===== src/rtl/rst_sync_seq.sv =====
// rst_sync_seq: async-assert / sync-release reset synchroniser that stretches reset
// and then releases NUM_CH downstream domains in order, CH_GAP edges apart.
module rst_sync_seq #(
  parameter int SYNC_STAGES = 2,
  parameter int NUM_CH      = 3,
  parameter int STRETCH     = 4,
  parameter int CH_GAP      = 2
) (
  input  logic              CLK,
  input  logic              RST,
  input  logic              SW_RST_REQ,
  output logic [NUM_CH-1:0] SYNC_RST,
  output logic              RST_DONE
);
  localparam int SCW = STRETCH > 1 ? $clog2(STRETCH) : 1;
  localparam int GCW = CH_GAP > 1 ? $clog2(CH_GAP) : 1;
  typedef enum logic [1:0] {S_HOLD, S_STRETCH, S_RELEASE, S_DONE} state_t;
  state_t                 state_q, state_d;
  logic [SYNC_STAGES-1:0] sync_q, sync_d;
  logic [SCW-1:0]         st_cnt_q, st_cnt_d;
  logic [GCW-1:0]         gap_cnt_q, gap_cnt_d;
  logic [NUM_CH-1:0]      rel_q, rel_d;
  // Channels release strictly in order, so the released set is a run of ones shifted in from bit 0.
  always_comb begin
    sync_d    = {sync_q[SYNC_STAGES-2:0], 1'b1};
    state_d   = state_q;
    st_cnt_d  = st_cnt_q;
    gap_cnt_d = gap_cnt_q;
    rel_d     = rel_q;
    if (state_q == S_HOLD) begin
      if (sync_q[SYNC_STAGES-1]) begin
        state_d  = S_STRETCH;
        st_cnt_d = '0;
      end
    end else if (SW_RST_REQ) begin
      state_d   = S_STRETCH;
      st_cnt_d  = '0;
      gap_cnt_d = '0;
      rel_d     = '0;
    end else if (state_q == S_STRETCH) begin
      if (st_cnt_q == SCW'(STRETCH - 1)) begin
        rel_d     = NUM_CH'(1);
        gap_cnt_d = '0;
        state_d   = (NUM_CH == 1) ? S_DONE : S_RELEASE;
      end else begin
        st_cnt_d = st_cnt_q + 1'b1;
      end
    end else if (state_q == S_RELEASE) begin
      if (gap_cnt_q == GCW'(CH_GAP - 1)) begin
        rel_d     = NUM_CH'({rel_q, 1'b1});
        gap_cnt_d = '0;
        state_d   = (&rel_d) ? S_DONE : S_RELEASE;
      end else begin
        gap_cnt_d = gap_cnt_q + 1'b1;
      end
    end
  end
  always_ff @(posedge CLK or posedge RST) begin
    if (RST) begin
      state_q   <= S_HOLD;
      sync_q    <= '0;
      st_cnt_q  <= '0;
      gap_cnt_q <= '0;
      rel_q     <= '0;
    end else begin
      state_q   <= state_d;
      sync_q    <= sync_d;
      st_cnt_q  <= st_cnt_d;
      gap_cnt_q <= gap_cnt_d;
      rel_q     <= rel_d;
    end
  end
  assign SYNC_RST = rel_q;
  assign RST_DONE = &rel_q;
endmodule


===== config.mk =====
export PLATFORM = asap7
export DESIGN_NAME = rst_sync_seq
export DESIGN_NICKNAME = d
export VERILOG_FILES = /design/src/rtl/rst_sync_seq.sv
export SDC_FILE = /design/constraint.sdc
export NUM_CORES = 1
export LEC_CHECK = 0
export BUFFER_PORTS_ARGS = -buffer_cell BUFx4_ASAP7_75t_R
export CAP_MARGIN = 20
export CORE_AREA = 1.2 1.2 5.3 5.5
export CORNER = BC
export CTS_CLUSTER_SIZE = 28
export DETAILED_ROUTE_END_ITERATION = 16
export DIE_AREA = 0 0 6.5 6.7
export HOLD_SLACK_MARGIN = 12.0
export MAX_ROUTING_LAYER = M5
export PLACE_DENSITY = 0.67
export SETUP_SLACK_MARGIN = 10.0
export SLEW_MARGIN = 20
export SYNTH_ARGS = -nofsm -noshare
export SYNTH_HDL_FRONTEND = slang
export SYNTH_SLANG_ARGS = --single-unit

===== constraint.sdc =====
# times in ps, capacitances in fF
create_clock -name CLK -period 240 [get_ports CLK]
set_clock_uncertainty 5 [all_clocks]
set_input_delay 24 -clock CLK [delete_from_list [all_inputs] [get_ports CLK]]
set_output_delay 24 -clock CLK [all_outputs]
set_load 3 [all_outputs]

# ---- Yosys cells after proc, flatten, opt, wreduce, memory -nomap -nowiden
# Cells that the tools add are included.
dict set report op_classes {
  n_addsub 2
  n_eq_ne 7
  muxes 23
  bitwise 1
  reduce_logical 12
}
# op count
set ops {}
lappend ops {{2-bit 2-to-1 mux} 12}
lappend ops {{3-bit 2-to-1 mux} 5}
lappend ops {{3-bit AND reduction} 3}
lappend ops {{3-bit nonzero test} 3}
lappend ops {{4-bit AND reduction} 2}
lappend ops {{4-bit nonzero test} 2}
lappend ops {{1-bit 2-to-1 mux} 6}
lappend ops {{2-bit equality test, second input constant} 2}
lappend ops {{4-bit by 3-bit inequality test with 1-bit output, second input constant} 1}
lappend ops {{3-bit by 2-bit inequality test with 1-bit output, second input constant} 1}
lappend ops {{3-bit inequality test, second input constant} 1}
lappend ops {{2-bit by 1-bit adder with 2-bit output, second input constant} 1}
lappend ops {{2-bit by 1-bit equality test with 1-bit output, second input constant} 1}
lappend ops {{2-bit zero test} 1}
lappend ops {{2-bit inequality test, second input constant} 1}
lappend ops {{2-bit AND reduction} 1}
lappend ops {{1-bit adder, second input constant} 1}
lappend ops {{1-bit inverter} 1}
dict set report totals {
  ff_bits 10
  in_bits 3
  out_inout_bits 4
  elab_cells 50
}

# ---- Depth between registers and ports, before layout
# Gate-level depths: netlist of run 1.
dict set report logic_depth {
  word_depth 7
  depth_mapped 5
  ltp_nobuf 4
}

# ---- Worst setup path after synthesis of run 1
# Ideal clock, no wire load.
dict set report synth_timing {
  path_kind {register to register}
  start {register st_cnt_q[0]}
  end {register rel_q[1], in the netlist SYNC_RST[1]}
  setup_time_ps 15.8
  arrival_time_ps 117.0
  required_ps 219.2
  setup_slack_ps 102.2
  path_stages_with_launch 5
  n_path_buf 0
  period_less_slack_ps 137.8
  cell_sequence {DFFASRHQNx1 > NOR2x1 > AO21x1 > AO22x1 > OAI22x1}
}
dict set report synth_between {
  elab_chain_len 3
}
# item line_no
set synth_rtl {}
lappend synth_rtl {{start: declaration} 20} ;# logic [SCW-1:0] st_cnt_q, st_cnt_d;
lappend synth_rtl {{start signal: assignment} 68} ;# st_cnt_q <= st_cnt_d;
lappend synth_rtl {{2-bit equality test} 41} ;# if (st_cnt_q == SCW'(STRETCH - 1)) begin
lappend synth_rtl {{3-bit by 2-bit inequality test with 1-bit output (no source line)} -}
lappend synth_rtl {{4-bit AND reduction (no source line)} -}
lappend synth_rtl {{end signal: assignment} 70} ;# rel_q <= rel_d;
lappend synth_rtl {{end: declaration} 22} ;# logic [NUM_CH-1:0] rel_q, rel_d;
# No other way between the ends.
# A chain may end at the register's enable or synchronous reset.

# ---- Final worst setup path of run 1
dict set report layout_timing {
  start {register rel_q[0], in the netlist SYNC_RST[0]}
  end {output RST_DONE}
}
dict set report layout_between {
  elab_chain_len 1
}
# item line_no
set layout_rtl {}
lappend layout_rtl {{3-bit AND reduction} 74} ;# assign RST_DONE = &rel_q;
lappend layout_rtl {{end: declaration} 13} ;# output logic RST_DONE
# No other way between the ends.

==> run summary, run 1 <==
The run finished with clean final reports. The final RePlAce weighted congestion came out at around 0.48. In this run, synthesis produced a sequential element count of 10. The number of filler instances in the final layout is 95. The setup slack after layout is 75.9 ps. The initial standard-cell utilization of the core came out at approximately 49%. The total area inside the core boundary comes to 16.4 µm². The number of hold-slack violations in the final timing report was 0. The overall die height came out at 6.70 µm. The global-route wire length before repair came out at 218 µm. The antenna violation net count after detailed routing is 0. The worst setup slack before clock tree synthesis is 87.5 ps.

Each instance of the synthesized netlist takes up on average 0.142 µm². The final sum of negative setup slack is 0 ps. The TritonCTS clock tree is done. The average wire length per cell after detail routing is between 1 and 1.5 µm. The number of distinct library cell variants in the gate-level netlist after synthesis came out at 18.

The data arrival time of the worst path is around 140 ps. The highest ir drop seen on vdd came out at ~3.9 mV. The overall routing resource usage came out at roughly 5.3%. The post-layout minimum cycle time came out at 164 ps. The top-area cell type share of the netlist area came out at 47.5%.

The proportion of layout cells with a drive suffix above 1 came out at between 20% and 30%. The number of gates resized after cts came out at 0. Sorting the synthesized cells by area gives the leading types as DFFASRHQNx1_ASAP7_75t_R 48%, OAI22x1_ASAP7_75t_R 7.3%, INVx1_ASAP7_75t_R 6.6%, AO21x1_ASAP7_75t_R 5.5%, BUFx6f_ASAP7_75t_R 5.5%.

The worst slew margin relative to its limit came out at between 70% and 80%. The via count of the first global-routing pass is approximately 530. The number of placement rows came out at 15. STA classifies the critical path startpoint as a register. Combinational logic is responsible for 33.0% of the overall power. The total leakage power is between 4 and 5 nW. The sum of net half-perimeters after detailed placement is just under 90 µm. The area growth from synthesis to layout is 25.4%. Dividing the detail-routed via count by the number of cells gives around 5.2.

The number of buffers between clock root and the deepest sink came out at 2. The count of warnings emitted by yosys came out at 1. The number of cells on the worst reg-to-reg path is 3. The total overflow left after global routing is 0. Registers take 3.79 µm². The maximum cell stage delay along the critical path is 56 ps. The power share of the clock group is 26.1%. The most critical setup path has its startpoint at SYNC_RST[0]. The startpoint identified for the worst register-to-register timing path is state_q[1]. The power density normalized to cell area came out at approximately 22000 mW/mm². The fraction of the core area covered by cells at the end of the flow came out at 61.0%. Entering global routing, the biggest net connects 13 pins.

In the post-synthesis netlist, the cell with the most instances is INVx1_ASAP7_75t_R. The net count of the finished layout is just under 80. The number of CTS-inserted buffers is 3. The worst setup path is captured at a primary output. The floorplan die width came out at 6.50 µm. The share of synthesized flip-flops with an asynchronous set or reset is 100%. The cell sitting at the root of the clock tree is a BUFx2_ASAP7_75t_R. The number of max-capacitance violations reported is 0. Of all cell types, the one taking the most synthesized area is DFFASRHQNx1_ASAP7_75t_R. The depth of the CTS H-tree came out at 1. The total via count after detailed routing is between 500 and 600. For this block, the initial DRC count from the detailed router was 10. The final count of negative-setup-slack endpoints is 0. The later pin in the worst-skew pair is clocked with a latency of about 29 ps. The critical path goes through OR3x1, INVx1, BUFx4. The data required time of the critical path is 211 ps. The detailed-route DRC error count came out at 0.

The detailed-router iteration count before antenna repair is 2. The final layout contains routed wiring with a total length of around 120 µm. The largest driver fanout on the critical path came out at 5. The clock-pin slew reported for the worst setup and hold paths after clock tree synthesis came out at about 15 ps.

Among all stages on the critical path, the largest delay is contributed by DFFASRHQNx1_ASAP7_75t_R. The capture point of the worst path is RST_DONE. The fmax is around 6 GHz. The net switching share of the total power came out at 36.6%. 0 antenna diodes ended up in the layout.

The placed instance count came out at between 90 and 100. The sequential element share of the synthesized area is a little under half. The final count of pins violating max slew was 0.

In this run the critical register-to-register path is captured at st_cnt_q[0]. In this run the cell area of the synthesized design comes to 7.98 µm². The count of placed standard cells in the final layout, fillers left out came out at 105. For this design the total switching power over the nets is about 81 µW.

The actual slew at the worst max-slew pin came out at ~66 ps. The CTS sink count is 10. The path category of the worst min-delay check is input pin to register. The most used flip-flop cell after synthesis is DFFASRHQNx1_ASAP7_75t_R. The post-synthesis instance total came out at 56. The worst-case hold slack is 15.8 ps.

The worst path uses 68.4% of the clock period. The commonest cells after synthesis are 12 x INVx1_ASAP7_75t_R, 10 x DFFASRHQNx1_ASAP7_75t_R, 5 x AO21x1_ASAP7_75t_R, 4 x NOR2x1_ASAP7_75t_R, 4 x OAI22x1_ASAP7_75t_R. Setup repair after global routing left no endpoint under its margin.

The area occupied by multi-input gates is approximately 3 µm². The part of the total power dissipated in sequential elements is between 40% and 50%. The slack of the worst reg-to-reg path is roughly 85 ps. The number of top-level design ports is 7.

The area of the die came out at 43.6 µm². The critical setup path kind is register to primary output. The internal power component is about 140 µW.

The quantity of I/O buffers inserted on ports came out at 6.
-- how the worst min path moves through the flow --
stage                          start     endpoint  depth (start not counted)
after floorplan                  RST  SYNC_RST[0]                          1
after global placement     sync_q[0]    sync_q[1]                          1
after detailed placement   sync_q[0]    sync_q[1]                          1
after CTS                 SW_RST_REQ  st_cnt_q[0]                          3
after global routing      SW_RST_REQ  st_cnt_q[0]                          3
final                     SW_RST_REQ  st_cnt_q[0]                          3
-- metrics by stage --
stage,power [mW],area [µm²]
2_1_floorplan,0.163,8.41
3_3_place_gp,0.164,9.46
3_5_place_dp,0.164,9.46
4_1_cts,0.222,10.0
5_1_grt,0.231,10.0
6_report,0.221,10.0
-- kinds of logic after synthesis --
family | after synthesis | share of synthesized area, %
AOI/OAI and AO/OA | 17 | 24.7
buffers and inverters | 16 | 13.2
DFF | 10 | 47.5
and+or+nand+nor | 12 | 14.1
other | 1 | 0.548
-- cell type report --
type,instances,share of cell area [%]
Clock buffer,4,3.94
Inverter,13,6.12
Multi-Input combinational cell,29,30.9
Sequential cell,10,37.9
Tap cell,30,8.75
Tie cell,11,4.81
Timing Repair Buffer,8,7.58
-- cells in the final DEF, fill, tap and decap left out --
cell type                Yosys  routed
OAI22x1_ASAP7_75t_R          4       4
OR3x1_ASAP7_75t_R            3       3
AO32x2_ASAP7_75t_R           1       1
OA211x2_ASAP7_75t_R          2       2
INVx4_ASAP7_75t_R            1       1
OR4x2_ASAP7_75t_R            2       2
BUFx4_ASAP7_75t_R            0       6
NOR2x1_ASAP7_75t_R           4       4
BUFx8_ASAP7_75t_R            0       1
TIEHIx1_ASAP7_75t_R          1      11
AO21x1_ASAP7_75t_R           5       5
INVx1_ASAP7_75t_R           12      12
OA21x2_ASAP7_75t_R           2       2
BUFx2_ASAP7_75t_R            0       5
NAND2x1_ASAP7_75t_R          1       1
AND3x2_ASAP7_75t_R           1       1
AND3x1_ASAP7_75t_R           1       1
AOI21x1_ASAP7_75t_R          1       1
AO22x1_ASAP7_75t_R           2       2
DFFASRHQNx1_ASAP7_75t_R     10      10
-- state kept, by name, indices dropped and copies added (netlist names) --
register	flops
state_q	2
sync_q	2
st_cnt_q	2
gap_cnt_q	1
SYNC_RST	3
-- per-layer routing --
layer  wire length (µm)  vias up  part of all wire [%]  global-route usage [%]
M2                   47      295                    39                    8.67
M1                    -      213                     -                       -
M6                    0        0                     0                       -
M5                    4        0                   3.4                    2.06
M7                    0        -                     0                       -
M3                   57       32                    48                    7.55
M4                   10        7                   8.4                    1.84
-- power by group through the flow --
| stage | Combinational, mW | Clock (mW) | Sequential [mW] |
|---|---|---|---|
| floorplan | 0.0816 | 0 | 0.0810 |
| global placement | 0.0723 | 0 | 0.0914 |
| detailed placement | 0.0722 | 0 | 0.0917 |
| CTS | 0.0733 | 0.0580 | 0.0905 |
| global route | 0.0781 | 0.0607 | 0.0923 |
| finish | 0.0730 | 0.0576 | 0.0905 |
-- timing repair --
action                    in CTS  in global routing
setup buffers                  0                  0
hold endpoints to repair      12                  0
hold buffers                   2                  0
-- worst max-delay path, delay by kind of cell, from the launching register on --
| family | cells | cell delay, ps |
|---|---|---|
| and+or+nand+nor | 1 | 26 |
| buffers and inverters | 2 | 24 |
| DFF | 1 | 56 |
Note: power is estimated with default switching activity, not from simulation.
==> inputs of run 2 (changes only) <==
- clock period: 240 -> 158 ps (I/O delays scaled with it)
==> run summary, run 2 (synthesis results as in run 1) <==
The data arrival time of the worst path is 125 ps (-11 ps). The total via count after detailed routing came out at 599 (+9.5%). The remaining global-route overflow is 0 (unchanged).

The depth of the CTS H-tree came to 1 (unchanged). The share of the cycle needed by the critical path after routing is between 90% and 100%. The slack of the worst reg-to-reg path came out at 16 ps (-69 ps).

The average wire length per cell after detail routing came out at 1.15 µm (+1.6%). The buffer and inverter count on the worst path is 2 (unchanged). The switching power total was 136 µW (+69%).

Walking the worst path, the cells encountered are OR3x1, INVx1, BUFx4. The maximum cell stage delay along the critical path came out at 47 ps (-9 ps). The flow ran to the end, and the final reports show no timing, DRC or antenna violations. The internal power component came out at 258 µW (+84%). The antenna violation net count after detailed routing is 0 (unchanged). The clock network latency to the later pin of the worst-skew pair is 29 ps (about the same). In the layout the commonest cells are 12 x INVx1_ASAP7_75t_R, 11 x TIEHIx1_ASAP7_75t_R, 11 x BUFx3_ASAP7_75t_R. The tightest min-delay check is of the input pin to async pin type. The number of top-level design ports is 7 (unchanged).

The overall power consumption is 395 µW (+79%). The number of filler instances in the final layout is 87 (-8.4%). The number of buffers between clock root and the deepest sink came out at 2 (unchanged). The clock-pin slew reported for the worst setup and hold paths after clock tree synthesis is 15 ps (about the same).

The type of element capturing the critical path is a primary output. The average via count per standard cell came out at 5.03 (-3.4%). Grouping stages by cell kind, the critical path spends the most delay in flip-flops. The number of max-capacitance violations reported came out at 0 (unchanged). The power density normalized to cell area is 35100 mW/mm² (+59%). The global-route wire length before repair came out at 234 µm (+7.3%). The detailed-route DRC error count came out at 0 (unchanged). The smallest clock period supported by the final layout is computed as about 150 ps. The pin count of the biggest net entering global routing is 11 (-2).

The placeable core area is 16.4 µm² (unchanged). The overall routing resource usage came to 5.73% (+0.40 points). The data required time of the critical path is 137 ps (-74 ps). The worst slew margin relative to its limit is 80.2% (+0.72 points). The part of the total power dissipated in sequential elements was 27.9% (-13 points). The setup slack after layout is 12.6 ps (-63.2 ps). Setup repair after global routing could not meet its margin everywhere. The final RePlAce weighted congestion came out at 0.509 (+5.4%). Relative to the synthesized area, the layout overhead comes to 41.1%. The logic gate share of total power came out at 49.9% (+17 points).

The final net count is 93 (+18%). The via count of the first global-routing pass is 570 (+7.8%). The net switching share of the total power came to 34.6% (-2.0 points). The final wirelength came out at 137 µm (+15%).

The final sum of negative setup slack came out at 0 ps (unchanged). The initial standard-cell utilization of the core is 48.6% (unchanged). The CTS sink count came to 10 (unchanged). The quantity of I/O buffers inserted on ports came out at 6 (unchanged). The highest ir drop seen on vdd came out at 7.42 mV (+89%).

The final count of pins violating max slew came to 0 (unchanged). The path length in cells of the critical path is 3 (unchanged). The critical register-to-register path endpoint is SYNC_RST[0]. The number of gates resized after cts is 0 (unchanged). The fmax came out at around 6.9 GHz. The slowest stage of the critical path belongs to the cell DFFASRHQNx1_ASAP7_75t_R. The TritonCTS clock tree is done.

The number of CTS-inserted buffers came out at 3 (unchanged). The floorplan die width is 6.50 µm (unchanged). The cell depth of the worst flop-to-flop path is 5 (+2). The sum of net half-perimeters after detailed placement was 90 µm (+1.0%). The worst setup path is of the register to primary output kind. The worst setup path is launched from a register.

The number of placement rows is 15 (unchanged). The final count of negative-setup-slack endpoints came out at 0 (unchanged). The area of the die is 43.6 µm² (unchanged). The power share of the clock group came to 22.2% (-3.9 points). The largest driver fanout on the critical path is 3 (-2).

The detailed-router iteration count before antenna repair came out at 3 (+1). The worst setup slack before clock tree synthesis came out at 9.52 ps (-78.0 ps). The worst-case hold slack is 21.6 ps (+5.71 ps). The DRC marker count from the first detailed-route iteration came out at 18 (+8). The overall die height came out at 6.70 µm (unchanged). Clock tree synthesis selected as its root buffer the cell BUFx2_ASAP7_75t_R.

The flip-flop count of the largest register, all copies and words added came to 3 (unchanged). Leaving out fill and tap cells, the most frequent cell in the layout is INVx1_ASAP7_75t_R. The worst register-to-register path begins at state_q[0]. The diode insertion count for antenna repair was 0 (unchanged).

The proportion of layout cells with a drive suffix above 1 is 39.3% (+11 points). The actual slew at the worst max-slew pin came to 63.4 ps (-2.29 ps). The total leakage power is 5.94 nW (+38%). The number of hold-slack violations in the final timing report is 0 (unchanged).
run 2: power by group through the flow:
stage                     combinational (mW)  sequential [mW]  clock, mW
final                                  0.197            0.110     0.0878
after global routing                   0.206            0.111     0.0922
after CTS                              0.170            0.115     0.0886
after detailed placement               0.136            0.126          0
after global placement                 0.136            0.126          0
after floorplan                        0.124            0.123          0
run 2: how the worst max path moves through the flow:
stage,from,to,slack [ps]
6_report,SYNC_RST[2],RST_DONE,13
2_1_floorplan,st_cnt_q[0],SYNC_RST[1],20
4_1_cts,SYNC_RST[2],RST_DONE,9
3_5_place_dp,state_q[1],st_cnt_q[1],10
5_1_grt,SYNC_RST[2],RST_DONE,8
3_3_place_gp,state_q[1],st_cnt_q[1],11
run 2: metal layers:
layer  routed length [µm]  track usage, %  share of wire [%]  up-vias
M1                      -               -                  -      241
M2                     55            8.92                 40      329
M3                     68            8.31                 50       21
M4                      7            1.65                5.1        8
M5                      6            2.78                4.4        0
M6                      0               -                  0        0
M7                      0               -                  0        -
run 2: final cells by class:
class | count | area, µm² | area share, %
sequential | 10 | 3.79 | 33.7
timing repair buffer | 22 | 2.01 | 17.9
tap | 30 | 0.875 | 7.77
inverter | 13 | 0.612 | 5.44
tie | 11 | 0.481 | 4.27
clock buffer | 4 | 0.394 | 3.50
multi-input combinational | 29 | 3.09 | 27.5
run 2: worst min-delay path: stages:
cell               delay (ps)
BUFx2_ASAP7_75t_R          10
BUFx4_ASAP7_75t_R          17
BUFx2_ASAP7_75t_R          12
INVx1_ASAP7_75t_R          25
run 2: timing repair:
action                     4_1_cts  5_1_grt
hold buffers                     4        0
pin swaps                        0        0
setup buffers                    5        4
setup endpoints to repair        4        4
hold endpoints to repair        12        0
run 2: per-stage QoR:
step           instances  utilization [%]  area [µm²]
6_report             119             68.6        11.3
3_5_place_dp         102             59.3        9.72
2_1_floorplan         66                -        8.41
4_1_cts              115             66.5        10.9
3_3_place_gp         102             59.3        9.72
5_1_grt              119             68.6        11.3
